File: src/rtl/uart_pkg.sv
// Shared definitions for the configurable UART transmitter.
// Holds the transmitter FSM state type, bit-index width and parameter limits,
// plus a helper that sizes the baud counter.
package uart_pkg;

  // Transmitter FSM states. PARITY is only reachable when UART_TX_PARITY_EN is defined.
  typedef enum logic [2:0] {
    StIdle,
    StStart,
    StData,
    StParity,
    StStop
  } tx_state_e;

  // Legal parameter ranges.
  localparam int unsigned MIN_DATA_BITS = 5;
  localparam int unsigned MAX_DATA_BITS = 9;
  localparam int unsigned MIN_CLKS_PER_BIT = 2;
  localparam int unsigned MAX_CLKS_PER_BIT = 65535;

  // The bit index walks data bits (up to 9) and stop bits (up to 2).
  localparam int unsigned IDX_W = 4;

  // Width of a down-counter that must hold values 0..n-1.
  function automatic int unsigned cnt_width(input int unsigned n);
    return (n < 2) ? 1 : $clog2(n);
  endfunction

endpackage

File: src/rtl/uart_baud_gen.sv
// Reloadable baud-period counter for the UART transmitter.
// Ports:
//   clk      - rising-edge clock
//   reset    - asynchronous active-high reset; clears the counter
//   en       - counter runs while high, held at zero otherwise
//   load     - reload to a full bit period (used when a frame is accepted)
//   bit_tick - high in the last cycle of each bit period
// The counter reloads itself after every tick, so every bit, and therefore every
// FSM state entry, starts a fresh CLKS_PER_BIT period.
module uart_baud_gen
  import uart_pkg::*;
#(
  parameter int unsigned CLKS_PER_BIT = 16
) (
  input  logic clk,
  input  logic reset,
  input  logic en,
  input  logic load,
  output logic bit_tick
);

  localparam int unsigned CNT_W = cnt_width(CLKS_PER_BIT);
  localparam logic [CNT_W-1:0] RELOAD = CNT_W'(CLKS_PER_BIT - 1);

  logic [CNT_W-1:0] cnt_q, cnt_d;

  always_ff @(posedge clk or posedge reset) begin
    if (reset) begin
      cnt_q <= '0;
    end else begin
      cnt_q <= cnt_d;
    end
  end

  always_comb begin
    cnt_d = cnt_q;
    if (load) begin
      cnt_d = RELOAD;
    end else if (!en) begin
      cnt_d = '0;
    end else if (cnt_q == '0) begin
      cnt_d = RELOAD;
    end else begin
      cnt_d = cnt_q - 1'b1;
    end
  end

  assign bit_tick = en & ~load & (cnt_q == '0);

endmodule

File: src/rtl/uart_tx_cfg.sv
// Configurable UART transmitter: start bit, DATA_BITS data bits LSB first,
// optional parity bit, STOP_BITS stop bits, each bit CLKS_PER_BIT clocks long.
// Optional feature macro: UART_TX_PARITY_EN adds a parity bit after the data
// (parity = XOR of latched data XOR latched parity_odd).
// Ports:
//   clk        - rising-edge clock
//   reset      - asynchronous active-high reset; aborts any frame in flight
//   tx_start   - send request, accepted only while idle
//   tx_data    - payload, latched on acceptance
//   parity_odd - 1 = odd parity, 0 = even; latched on acceptance
//   tx         - registered serial line, idle high
//   tx_busy    - high from acceptance until the tx_done edge
//   tx_done    - one-cycle pulse when the frame ends
module uart_tx_cfg
  import uart_pkg::*;
#(
  parameter int unsigned CLKS_PER_BIT = 16,
  parameter int unsigned DATA_BITS    = 8,
  parameter int unsigned STOP_BITS    = 1
) (
  input  logic                 clk,
  input  logic                 reset,
  input  logic                 tx_start,
  input  logic [DATA_BITS-1:0] tx_data,
  input  logic                 parity_odd,
  output logic                 tx,
  output logic                 tx_busy,
  output logic                 tx_done
);

  if (CLKS_PER_BIT < MIN_CLKS_PER_BIT || CLKS_PER_BIT > MAX_CLKS_PER_BIT) begin : g_bad_clks
    $error("uart_tx_cfg: CLKS_PER_BIT out of range");
  end
  if (DATA_BITS < MIN_DATA_BITS || DATA_BITS > MAX_DATA_BITS) begin : g_bad_data
    $error("uart_tx_cfg: DATA_BITS out of range");
  end
  if (STOP_BITS < 1 || STOP_BITS > 2) begin : g_bad_stop
    $error("uart_tx_cfg: STOP_BITS must be 1 or 2");
  end

  localparam logic [IDX_W-1:0] LAST_DATA = IDX_W'(DATA_BITS - 1);
  localparam logic [IDX_W-1:0] LAST_STOP = IDX_W'(STOP_BITS - 1);

  tx_state_e            state_q, state_d;
  logic [IDX_W-1:0]     idx_q, idx_d;
  logic [DATA_BITS-1:0] shreg_q, shreg_d;
  logic                 tx_q, tx_d;
  logic                 busy_q, busy_d;
  logic                 done_q, done_d;
  logic                 load;
  logic                 bit_tick;

`ifdef UART_TX_PARITY_EN
  logic par_q, par_d;
`else
  logic unused_parity_odd;
  assign unused_parity_odd = parity_odd;
`endif

  uart_baud_gen #(
    .CLKS_PER_BIT(CLKS_PER_BIT)
  ) u_baud_gen (
    .clk     (clk),
    .reset   (reset),
    .en      (state_q != StIdle),
    .load    (load),
    .bit_tick(bit_tick)
  );

  // State register and registered outputs.
  always_ff @(posedge clk or posedge reset) begin
    if (reset) begin
      state_q <= StIdle;
      idx_q   <= '0;
      shreg_q <= '0;
      tx_q    <= 1'b1;
      busy_q  <= 1'b0;
      done_q  <= 1'b0;
`ifdef UART_TX_PARITY_EN
      par_q   <= 1'b0;
`endif
    end else begin
      state_q <= state_d;
      idx_q   <= idx_d;
      shreg_q <= shreg_d;
      tx_q    <= tx_d;
      busy_q  <= busy_d;
      done_q  <= done_d;
`ifdef UART_TX_PARITY_EN
      par_q   <= par_d;
`endif
    end
  end

  // Next-state logic.
  always_comb begin
    state_d = state_q;
    idx_d   = idx_q;
    shreg_d = shreg_q;
    load    = 1'b0;
`ifdef UART_TX_PARITY_EN
    par_d   = par_q;
`endif
    unique case (state_q)
      StIdle: begin
        if (tx_start) begin
          state_d = StStart;
          idx_d   = '0;
          shreg_d = tx_data;
          load    = 1'b1;
`ifdef UART_TX_PARITY_EN
          par_d   = (^tx_data) ^ parity_odd;
`endif
        end
      end
      StStart: begin
        if (bit_tick) begin
          state_d = StData;
          idx_d   = '0;
        end
      end
      StData: begin
        if (bit_tick) begin
          if (idx_q == LAST_DATA) begin
`ifdef UART_TX_PARITY_EN
            state_d = StParity;
`else
            state_d = StStop;
`endif
            idx_d = '0;
          end else begin
            idx_d   = idx_q + 1'b1;
            shreg_d = shreg_q >> 1;
          end
        end
      end
      StParity: begin
        if (bit_tick) begin
          state_d = StStop;
          idx_d   = '0;
        end
      end
      StStop: begin
        if (bit_tick) begin
          if (idx_q == LAST_STOP) begin
            state_d = StIdle;
            idx_d   = '0;
          end else begin
            idx_d = idx_q + 1'b1;
          end
        end
      end
      default: begin
        state_d = StIdle;
        idx_d   = '0;
      end
    endcase
  end

  // Output logic, computed from the upcoming state so tx changes on the entry edge.
  always_comb begin
    tx_d   = 1'b1;
    busy_d = (state_d != StIdle);
    done_d = (state_q == StStop) && (state_d == StIdle);
    unique case (state_d)
      StStart:  tx_d = 1'b0;
      StData:   tx_d = shreg_d[0];
`ifdef UART_TX_PARITY_EN
      StParity: tx_d = par_d;
`endif
      default:  tx_d = 1'b1;
    endcase
  end

  assign tx      = tx_q;
  assign tx_busy = busy_q;
  assign tx_done = done_q;

endmodule

File: config.mk
export PLATFORM = asap7
export DESIGN_NAME = uart_tx_cfg
export DESIGN_NICKNAME = d
export VERILOG_FILES = /design/src/rtl/uart_pkg.sv /design/src/rtl/uart_baud_gen.sv /design/src/rtl/uart_tx_cfg.sv
export SDC_FILE = /design/constraint.sdc
export NUM_CORES = 1
export LEC_CHECK = 0
export BUFFER_PORTS_ARGS = -buffer_cell BUFx4_ASAP7_75t_R
export CORE_UTILIZATION = 45
export CORNER = WC
export DETAILED_ROUTE_END_ITERATION = 10
export PLACE_DENSITY_LB_ADDON = 0.12
export SETUP_SLACK_MARGIN = 40.0
export SLEW_MARGIN = 20
export SYNTH_ARGS = -nofsm -noshare
export SYNTH_HDL_FRONTEND = slang
export SYNTH_SLANG_ARGS = --single-unit
File: constraint.sdc
# times in ps, capacitances in fF
create_clock -name clk -period 1165 [get_ports clk]
set_input_delay 116.5 -clock clk [delete_from_list [all_inputs] [get_ports clk]]
set_output_delay 116.5 -clock clk [all_outputs]
set_load 3 [all_outputs]
After elaboration in Yosys (flattened, before gate mapping)
Cells that the tools add are included.

Bits in registers: 22. Output and inout port bits: 3. Logic and storage cells: 61.

Add/subtract/negate cells: 2. Eq/ne operators: 12. Muxes and demuxes: 25. Bitwise operators: 3. Reductions and logical operators: 11.

Operator list (count): 4-bit 2-to-1 mux (9); 8-bit 2-to-1 mux (3); 3-bit 2-to-1 mux (7); 4-bit one-hot mux with 4 select lines (1); 8-bit one-hot mux with 2 select lines (1); 3-bit one-hot mux with 5 select lines (1); 3-bit by 2-bit equality test with 1-bit output, second input constant (3); 4-bit logical NOT (2); 2-bit != test, second input constant (4); 4-bit AND reduction (2); 3-bit by 1-bit equality test with 1-bit output, second input constant (2); 3-bit logical NOT (2); 3-bit nonzero test (2); 4-bit by 1-bit adder with 4-bit output, second input constant (1); 4-bit by 3-bit equality test with 1-bit output, second input constant (1); 4-bit by 1-bit subtractor with 4-bit output, second input constant (1); 3-bit equality test, second input constant (1); 1-bit AND (2); 1-bit 2-to-1 mux (2); 2-bit by 1-bit != test with 1-bit output, second input constant (1); 1-bit one-hot mux with 2 select lines (1); 2-bit nonzero test (1); 2-bit OR reduction (1); 1-bit logical AND (1); 1-bit NOT (1).

Longest topological paths before layout
Gate-level depths: netlist of run 1.

Depth after elaboration: 9. Mapped depth: 7. Depth with buffers taken out: 5.

Hierarchy
Synthesis of run 1 repeated with hierarchy kept, for this count alone.

Cell total of the unflattened synthesis: 133. Area, all modules: 19.144 µm².

Modules (own cells, without submodules): uart_tx_cfg (instances 1, cells each 116, area each 16.359 µm², seq. area each 6.823 µm²); uart_baud_gen (instances 1, cells each 17, area each 2.785 µm², seq. area each 1.516 µm²).

Worst setup path after synthesis of run 1
Ideal clock, no wire load.

Path kind: flip-flop to flip-flop. Start point: register u_baud_gen.cnt_q[0]. End point: register tx_q, in the netlist tx. Library setup time: 12.2 ps. Arrival time: 400.8 ps. Data required time: 1152.8 ps. Setup slack: 752.0 ps. Stages on the path, launching flop included: 8. Buffers on the path: 2. Clock period less this slack: 413.0 ps. Path through: DFFASRHQNx1 > AND4x1 > BUFx6f > AND4x2 > NOR3x1 > AO221x1 > BUFx6f > OA22x2.

RTL lines: start: declaration (line uart_baud_gen.sv:25) `logic [CNT_W-1:0] cnt_q, cnt_d;`; start signal: assignment (line uart_baud_gen.sv:31) `cnt_q <= cnt_d;`; 4-bit logical NOT (line uart_baud_gen.sv:48) `assign bit_tick = en & ~load & (cnt_q == '0);`; 1-bit AND (line uart_baud_gen.sv:48); 8-bit 2-to-1 mux (line uart_tx_cfg.sv:123) `if (bit_tick) begin`; 8-bit one-hot mux with 2 select lines (line uart_tx_cfg.sv:104) `unique case (state_q)`; net shreg_d[0] (line uart_tx_cfg.sv:46) `logic [DATA_BITS-1:0] shreg_q, shreg_d;`; 1-bit one-hot mux with 2 select lines (line uart_tx_cfg.sv:165) `unique case (state_d)`; net tx_d (line uart_tx_cfg.sv:47) `logic tx_q, tx_d;`; end signal: assignment (line uart_tx_cfg.sv:86) `tx_q <= tx_d;`; end: declaration (line uart_tx_cfg.sv:47).

The timed path passes the listed nets, and every way through them passes these cells. The select of a mux whose other input is x is not followed. A chain may end at the register's enable or synchronous reset.

Worst setup path after layout of run 1
Start point: register state_q[2]. End point: register shreg_q[7].

Longest elaborated chain between the ends: 7.

Ends and longest elaborated chain: start: declaration (line uart_tx_cfg.sv:44) `tx_state_e state_q, state_d;`; start signal: assignment (line uart_tx_cfg.sv:73) `state_q <= StIdle;`; start signal: assignment (line uart_tx_cfg.sv:83) `state_q <= state_d;`; 3-bit logical NOT (line uart_tx_cfg.sv:104); 1-bit 2-to-1 mux (line uart_tx_cfg.sv:104); 1-bit NOT (line uart_baud_gen.sv:48); 1-bit AND (2 in a row) (line uart_baud_gen.sv:48); 2-bit != test (no line); 4-bit AND reduction (no line); end signal: assignment (line uart_tx_cfg.sv:85) `shreg_q <= shreg_d;`; end: declaration (line uart_tx_cfg.sv:46).

Several ways; a longest one is shown, not always the timed one.

==> results.py, run 1 <==
metrics = {
    "power_and_ir_drop": {
        "ir_worst_vdd_mv": 1.22,
        "powerDensity_mw_per_mm2": 3850,
        "p_comb_share_pct": 47.8,
        "power.total_uw": 83.6,
        "swShare_pct": 37.9,
        "internal_power_uw": 51.7,
        "clkPwrFrac_pct": 11.5,
        "seq_power_share_pct": 40.7,
        "switchingPower_uw": 31.7,
        "p_leak_nw": 194,
    },
    "route": {
        "wl_m3_um": 147,
        "postRouteAntennaNets": 0,
        "wl_m2_um": 114,
        "dr_wl_m4_um": 19,
        "vias_per_cell": 6.03,
        "drtPass1Iterations": 2,
        "drt-total-wl_um": 290,
        "drc": 0,
        "drt-initial-drc-count": 24,
        "wl_per_cell_um": 1.42,
        "num_vias": 1230,
    },
    "finish": {
        "drive_gt1_share_pct": 25.9,
        "n_antenna_cell": 0,
        "layout_common_cells": "DFFASRHQNx1, TIEHIx1, INVx1",
        "layout.nets": 171,
        "fillerInstances": 223,
        "register_area_um2": 8.34,
        "syn_to_final_growth_pct": 17.5,
        "multi_input_area_um2": 8.68,
    },
    "clocking": {
        "clock_path_buffers": 2,
        "cts_tree": "done",
        "path_clk_slew_ps": 57,
        "cts_setup_buffers": 0,
        "h-tree-depth": 1,
        "ctsHoldBuffers": 0,
        "clkLatencyLatePin_ps": 72,
        "clock_sinks": 22,
        "post_cts_resized": 0,
        "cts_root_buf": "BUFx2",
        "numCtsBuffers": 3,
    },
    "sta": {
        "worstMarginPinSlew_ps": 215,
        "setup_viol": 0,
        "fin_skew_ps": 6.62,
        "max_freq_mhz": 2140,
        "hold_violations": 0,
        "period_share_pct": 40.0,
        "finalMaxSlewViolations": 0,
        "rsz0062_at_grt": "no",
        "min_period_ps": 466,
        "fin_tns_setup_ps": 0,
        "max-slew-margin-rel_pct": 32.9,
    },
    "synthesis": {
        "synth_top_flop_cell": "DFFASRHQNx1",
        "syn_area_per_cell_um2": 0.144,
        "async_flop_share_pct": 100,
        "ys_warn_count": 1,
        "yosysSeqAreaShare_pct": 45.1,
        "synth_cells": 128,
        "yosys.area.top_type": "DFFASRHQNx1",
        "synthTopCellsByArea": "DFFASRHQNx1, AOI21x1, NAND2x1",
        "synth_top_area_share_pct": 45.1,
        "ys_types": 27,
        "ys_ff_latch": 22,
        "synth_area_um2": 18.5,
    },
    "die": {
        "die_h_um": 8.41,
        "num_io_pins": 15,
        "dieArea_um2": 70.7,
        "core_area_um2": 39.6,
        "start_util_pct": 46.7,
        "die_x_um": 8.41,
        "rows": 23,
    },
    "grt": {
        "grt_pass1_wl_um": 497,
        "grt_overflow": 0,
        "grt_max_degree": 23,
        "grtUsageTotal_pct": 5.58,
        "grt_pass1_vias": 1171,
    },
    "outcome": {
        "status": "complete, no violations",
    },
    "run": {
        "maxCapViolations": 0,
    },
    "worst_setup_path": {
        "worst-setup-path-type": "reg -> reg",
        "arrival_ps": 542,
        "cp-end-kind": "register",
        "crit_path_max_fanout": 16,
        "critPathLaunchType": "register",
        "required_ps": 1240,
    },
    "place": {
        "gp_congestion": 0.482,
        "hpwl_um": 219,
        "portBuffers": 13,
    },
    "hold_path": {
        "hold_path.class": "in -> reg",
    },
}
## per-layer routing
layer	share of wire, %	vias up	GRT usage (%)
M4	6.6	9	1.74
M3	51	53	11.0
M6	0	0	0
M5	3.1	0	2.33
M1	-	479	-
M2	39	689	12.3
M7	0	-	0
## worst max-delay path, stage by stage (launching register included)
cell,delay [ps]
DFFASRHQNx1,146
AND4x1,156
OAI22x1,98
AO22x1,66
## layout make-up
class                           instances  share of cell area (%)
Inverter                               14                    2.82
Multi-Input combinational cell         82                    39.9
Sequential cell                        22                    38.4
Tie cell                               22                    4.43
Clock buffer                            4                    1.81
Timing Repair Buffer                   14                    6.44
Tap cell                               46                    6.17
## cell usage after synthesis, types with 2 or more instances
master	count
DFFASRHQNx1	22
INVx1	14
NAND2x1	13
AO21x1	12
AOI21x1	11
OA211x2	8
BUFx2	6
OR3x1	5
AND4x1	4
OR2x2	4
AND2x2	3
AND3x1	3
OA22x2	3
BUFx6f	2
NOR2x1	2
NOR3x1	2
OA21x2	2
OAI22x1	2
XNOR2x2	2
## state kept, by name, indices dropped and copies added (netlist names)
register          count
tx                    1
shreg_q               8
state_q               3
idx_q                 4
tx_done               1
tx_busy               1
u_baud_gen.cnt_q      4
## logic make-up (layout without fill, tap and decap cells)
family                    count (synthesis)  in the layout  synth area share, %
xor gates and xnor gates                  2              2                 1.74
AOI/OAI and AO/OA                        43             43                 26.4
buffers and inverters                    23             32                 7.73
DFF                                      22             22                 45.1
and+or+nand+nor                          37             37                 18.8
other                                     1             22                0.237
## final timing paths
check                              to  cells after the start  slack [ps]        from
max reg2reg                shreg_q[7]                      3         699  state_q[2]
min                        shreg_q[7]                      2          79  tx_data[7]
max                        shreg_q[7]                      3         699  state_q[2]
min in group asynchronous  shreg_q[7]                      3         107       reset
max in group asynchronous          tx                      3         977       reset
min reg2reg                shreg_q[3]                      1          81  shreg_q[3]
## power by group through the flow
| stage | Clock [mW] | Combinational (mW) | Sequential (mW) |
|---|---|---|---|
| 2_1_floorplan | 0 | 0.0397 | 0.0326 |
| 3_3_place_gp | 0 | 0.0395 | 0.0344 |
| 3_5_place_dp | 0 | 0.0400 | 0.0346 |
| 4_1_cts | 0.00985 | 0.0401 | 0.0340 |
| 5_1_grt | 0.0102 | 0.0421 | 0.0346 |
| 6_report | 0.00962 | 0.0400 | 0.0340 |
## metrics by stage
step / hold WS [ps] / util [%] / area (um2) / cells / worst slack, ps
floorplan: 79.1 / - / 19.4 / 149 / 752
global placement: 81.6 / 53.9 / 21.3 / 200 / 700
detailed placement: 82.9 / 53.9 / 21.3 / 200 / 701
CTS: 78.3 / 54.9 / 21.7 / 204 / 697
global route: 75.8 / 54.9 / 21.7 / 204 / 683
finish: 79.2 / 54.9 / 21.7 / 204 / 699
Power figures use the tool's default switching activity.
==> run 2, diff against run 1 <==
- clock period: 1165 -> 460 ps (I/O delays scaled with it)
==> run 2 against run 1 <==
Compared with the run above:
- worst setup slack got worse by 640 ps
- global-route usage increased by 0.33 points
- fmax grew 16%
- flip-flop and latch count unchanged
- die area is the same
- clock power increased to 2.5 times the previous value
- first-iteration DRC count up 58%
==> results.py, run 2 (same netlist as run 1, synthesis figures left out) <==
metrics = {
    "outcome": {
        "status": "complete, no violations",
    },
    "grt": {
        "grt_overflow": 0,
        "grt_pass1_wl_um": 527,
        "grt_max_degree": 13,
        "grtUsageTotal_pct": 5.91,
        "grt_pass1_vias": 1237,
    },
    "route": {
        "wl_per_cell_um": 1.45,
        "wl_m2_um": 117,
        "dr_wl_m4_um": 20,
        "drt-initial-drc-count": 38,
        "wl_m3_um": 159,
        "num_vias": 1250,
        "vias_per_cell": 5.92,
        "drc": 0,
        "drtPass1Iterations": 2,
        "drt-total-wl_um": 306,
        "postRouteAntennaNets": 0,
    },
    "worst_setup_path": {
        "crit_path_max_fanout": 6,
        "arrival_ps": 445,
        "worst-setup-path-type": "reg -> reg",
        "critPathLaunchType": "register",
        "required_ps": 502,
        "cp-end-kind": "register",
    },
    "clocking": {
        "ctsHoldBuffers": 0,
        "cts_root_buf": "BUFx2",
        "clkLatencyLatePin_ps": 71,
        "clock_path_buffers": 2,
        "numCtsBuffers": 3,
        "cts_tree": "done",
        "path_clk_slew_ps": 56,
        "clock_sinks": 22,
        "h-tree-depth": 1,
    },
    "finish": {
        "layout_common_cells": "DFFASRHQNx1, TIEHIx1, INVx1",
        "drive_gt1_share_pct": 29.7,
        "layout.nets": 178,
        "instances_no_fill": 211,
        "largest_reg_flops": 8,
        "top_register": "shreg_q",
        "n_antenna_cell": 0,
        "syn_to_final_growth_pct": 20.7,
        "reg.largest.list": "shreg_q: 8 flops, idx_q: 4 flops, u_baud_gen.cnt_q: 4 flops",
    },
    "power_and_ir_drop": {
        "ir_worst_vdd_mv": 3.20,
        "powerDensity_mw_per_mm2": 9780,
        "p_leak_nw": 207,
        "power.total_uw": 218,
    },
    "die": {
        "rows": 23,
        "start_util_pct": 46.7,
        "die_h_um": 8.41,
        "dieArea_um2": 70.7,
        "die_x_um": 8.41,
        "core_area_um2": 39.6,
        "num_io_pins": 15,
    },
    "place": {
        "hpwl_um": 240,
        "gp_congestion": 0.484,
        "dpl.cell_count": 206,
        "portBuffers": 13,
    },
    "sta": {
        "min_period_ps": 403,
        "fin_skew_ps": 6.76,
        "worstMarginPinSlew_ps": 147,
        "max_freq_mhz": 2480,
        "rsz0062_at_grt": "no",
        "fin_tns_setup_ps": 0,
        "setup_viol": 0,
        "hold_violations": 0,
        "period_share_pct": 87.7,
        "max-slew-margin-rel_pct": 54.1,
        "finalMaxSlewViolations": 0,
    },
    "run": {
        "maxCapViolations": 0,
    },
    "hold_path": {
        "hold_path.class": "in -> async",
    },
}
[run 2: changes by cell type in the layout (fill, tap and decap cells not counted), sizes merged]
cell,delta
BUF,+7
[run 2: repair_timing]
item,CTS,global route
setup endpoints to repair,0,5
hold endpoints to repair,0,0
setup buffers,0,1
gates resized for setup,0,1
[run 2: cell type report]
cell class / instances / area [um2]
Sequential cell: 22 / 8.34
Tie cell: 22 / 0.962
Inverter: 14 / 0.612
Clock buffer: 4 / 0.394
Fill cell: 215 / 17.2
Tap cell: 46 / 1.34
Multi-Input combinational cell: 82 / 8.69
Timing Repair Buffer: 21 / 1.98
[run 2: layer usage]
metal	track usage [%]	share of wire [%]	up-vias
M3	12.6	52	40
M6	0	0	0
M5	1.95	2.6	0
M1	-	-	493
M2	12.4	38	708
M4	1.80	6.5	9
M7	0	0	-
[run 2: power by group]
group / internal, mW / switching (mW)
Sequential: 0.0676 / 0.0148
Combinational: 0.0573 / 0.0543
Clock: 0.0110 / 0.0133
Total: 0.136 / 0.0824
[run 2: final timing paths]
check	from	end	slack, ps	cells past startpoint
setup / recovery	u_baud_gen.cnt_q[2]	shreg_q[4]	57	5
hold / removal	reset	u_baud_gen.cnt_q[3]	10	2
setup reg to reg	u_baud_gen.cnt_q[2]	shreg_q[4]	57	5
hold reg to reg	shreg_q[5]	shreg_q[5]	81	1
max in group asynchronous	reset	idx_q[0]	321	3
min in group clk	tx_data[7]	shreg_q[7]	10	2
[run 2: per-stage QoR]
stage	utilization [%]	hold WS, ps	setup slack, ps	area [um2]
CTS	56.2	8.77	48.0	22.2
global route	56.4	2.25	42.8	22.3
global placement	55.2	81.9	60.2	21.8
finish	56.4	10.1	56.8	22.3
floorplan	-	57.6	47.0	19.4
detailed placement	55.2	82.9	57.9	21.8
[run 2: worst max-delay path, stage by stage, from the launching register on]
cell,delay (ps)
DFFASRHQNx1,110
AND4x1,72
AND4x2,74
NAND2x1,36
OA211x2,62
AOI21x1,20
==> run 3, diff against run 2 <==
- CELL_PAD_IN_SITES_DETAIL_PLACEMENT: not set -> 1
- CELL_PAD_IN_SITES_GLOBAL_PLACEMENT: not set -> 2
- CORE_UTILIZATION: 45 -> 39
==> run 3 against run 2 <==
Compared with the run above:
- die area rose by 12%
- cell count increased by 2.8%
- global-route usage fell by 0.34 points
- worst hold slack worse by 9.5 ps
- clock-buffer cell count unchanged
- flip-flop and latch count is the same
- critical path depth stayed put
- worst setup slack got worse by 0.89 ps
- sequential power increased by 0.5%
- non-clock buffer count up 2
- cell area increased by 0.78%
==> results.py, run 3 (same netlist as run 1, synthesis figures left out) <==
metrics = {
    "outcome": {
        "status": "complete, no violations",
    },
    "clocking": {
        "post_cts_resized": 0,
        "numCtsBuffers": 3,
        "ctsHoldBuffers": 0,
        "cts_setup_buffers": 1,
        "clock_path_buffers": 2,
        "clkLatencyLatePin_ps": 71,
        "cts_tree": "done",
        "h-tree-depth": 1,
        "cts_root_buf": "BUFx2",
        "path_clk_slew_ps": 60,
        "clock_sinks": 22,
    },
    "route": {
        "drc": 0,
        "num_vias": 1251,
        "drt-initial-drc-count": 15,
        "drtPass1Iterations": 4,
        "wl_per_cell_um": 1.55,
        "vias_per_cell": 5.76,
        "drt-total-wl_um": 337,
        "postRouteAntennaNets": 0,
    },
    "place": {
        "gp_congestion": 0.523,
        "hpwl_um": 271,
        "place_ws_ps": 45.3,
        "dpl-instance-area_um2": 21.9,
        "dpl.cell_count": 210,
        "portBuffers": 13,
    },
    "sta": {
        "hold_violations": 0,
        "finalMaxSlewViolations": 0,
        "fin_tns_setup_ps": 0,
        "max_freq_mhz": 2470,
        "min_period_ps": 404,
        "rsz0062_at_grt": "no",
        "worstMarginPinSlew_ps": 121,
        "fin_skew_ps": 7.60,
        "max-slew-margin-rel_pct": 62.2,
        "hold-worst-slack_ps": 0.552,
        "worst_slack_ps": 55.9,
        "period_share_pct": 87.9,
        "setup_viol": 0,
    },
    "grt": {
        "grt_pass1_vias": 1294,
        "grt_pass1_wl_um": 562,
        "grt_max_degree": 15,
        "grtUsageTotal_pct": 5.57,
        "grt_overflow": 0,
    },
    "power_and_ir_drop": {
        "power.total_uw": 220,
        "p_leak_nw": 205,
        "powerDensity_mw_per_mm2": 9780,
        "ir_worst_vdd_mv": 1.82,
    },
    "worst_setup_path": {
        "rr_endpoint": "shreg_q[5]",
        "critPathLaunchType": "register",
        "startpoint": "u_baud_gen.cnt_q[3]",
        "worst-setup-path-type": "reg -> reg",
        "required_ps": 501,
        "reg2reg_slack_ps": 56,
        "arrival_ps": 445,
        "crit_path_max_fanout": 6,
        "cp-end-kind": "register",
        "r2r_cells": 5,
        "reg2reg_from": "u_baud_gen.cnt_q[3]",
    },
    "die": {
        "die_x_um": 8.89,
        "die_h_um": 8.89,
        "rows": 25,
        "start_util_pct": 39.9,
        "core_area_um2": 46.3,
        "num_io_pins": 15,
        "dieArea_um2": 78.9,
    },
    "finish": {
        "layout_common_cells": "DFFASRHQNx1, TIEHIx1, INVx1",
        "drive_gt1_share_pct": 29.9,
        "fillerInstances": 319,
        "register_area_um2": 8.34,
        "design_area_um2": 22.5,
        "instances_no_fill": 217,
        "syn_to_final_growth_pct": 21.7,
        "multi_input_area_um2": 8.68,
        "n_antenna_cell": 0,
        "largest_reg_flops": 8,
        "reg.largest.list": "shreg_q: 8 flops, idx_q: 4 flops, u_baud_gen.cnt_q: 4 flops",
        "top_register": "shreg_q",
        "final_core_util_pct": 48.6,
        "layout.nets": 180,
    },
    "run": {
        "maxCapViolations": 0,
    },
    "hold_path": {
        "hold_path.class": "in -> async",
    },
}
-- run 3: cell types whose count changed in the layout (fill, tap and decap cells not counted) --
cell,change
AND4x1,+1
AND4x2,-1
BUFx2,+3
BUFx6f,-1
-- run 3: cell type report --
| cell class | count | share of cell area, % |
|---|---|---|
| inverters | 14 | 2.72 |
| well taps | 50 | 6.48 |
| tie cells | 22 | 4.28 |
| clock buffers | 4 | 1.75 |
| multi-input cells | 82 | 38.6 |
| flip-flops and latches | 22 | 37.1 |
| repair buffers | 23 | 9.14 |
-- run 3: layer usage --
metal	GRT usage (%)	routed length [um]	part of all wire (%)	vias up
M7	0	0	0	-
M6	0	0	0	0
M5	1.55	6	1.8	0
M4	1.64	21	6.2	7
M3	12.1	178	53	45
M2	11.6	130	39	702
M1	-	-	-	497
-- run 3: worst max-delay path by stage --
| stage | end | slack [ps] | cells after the start |
|---|---|---|---|
| after floorplan | tx | 47 | 7 |
| after CTS | shreg_q[5] | 46 | 5 |
| after global routing | shreg_q[5] | 41 | 5 |
| after global placement | shreg_q[5] | 52 | 5 |
| after detailed placement | shreg_q[5] | 45 | 5 |
| final | shreg_q[5] | 56 | 5 |
-- run 3: worst max-delay path, cell delays in order, from the launching register on --
cell and delay (ps):
DFFASRHQNx1 109, AND4x1 73, AND4x2 74, NAND2x1 35
OA211x2 61, AOI21x1 21
-- run 3: power breakdown --
part           internal (mW)  switching (mW)
sequential            0.0676          0.0152
combinational         0.0576          0.0552
clock                 0.0110          0.0134
total                  0.136          0.0837
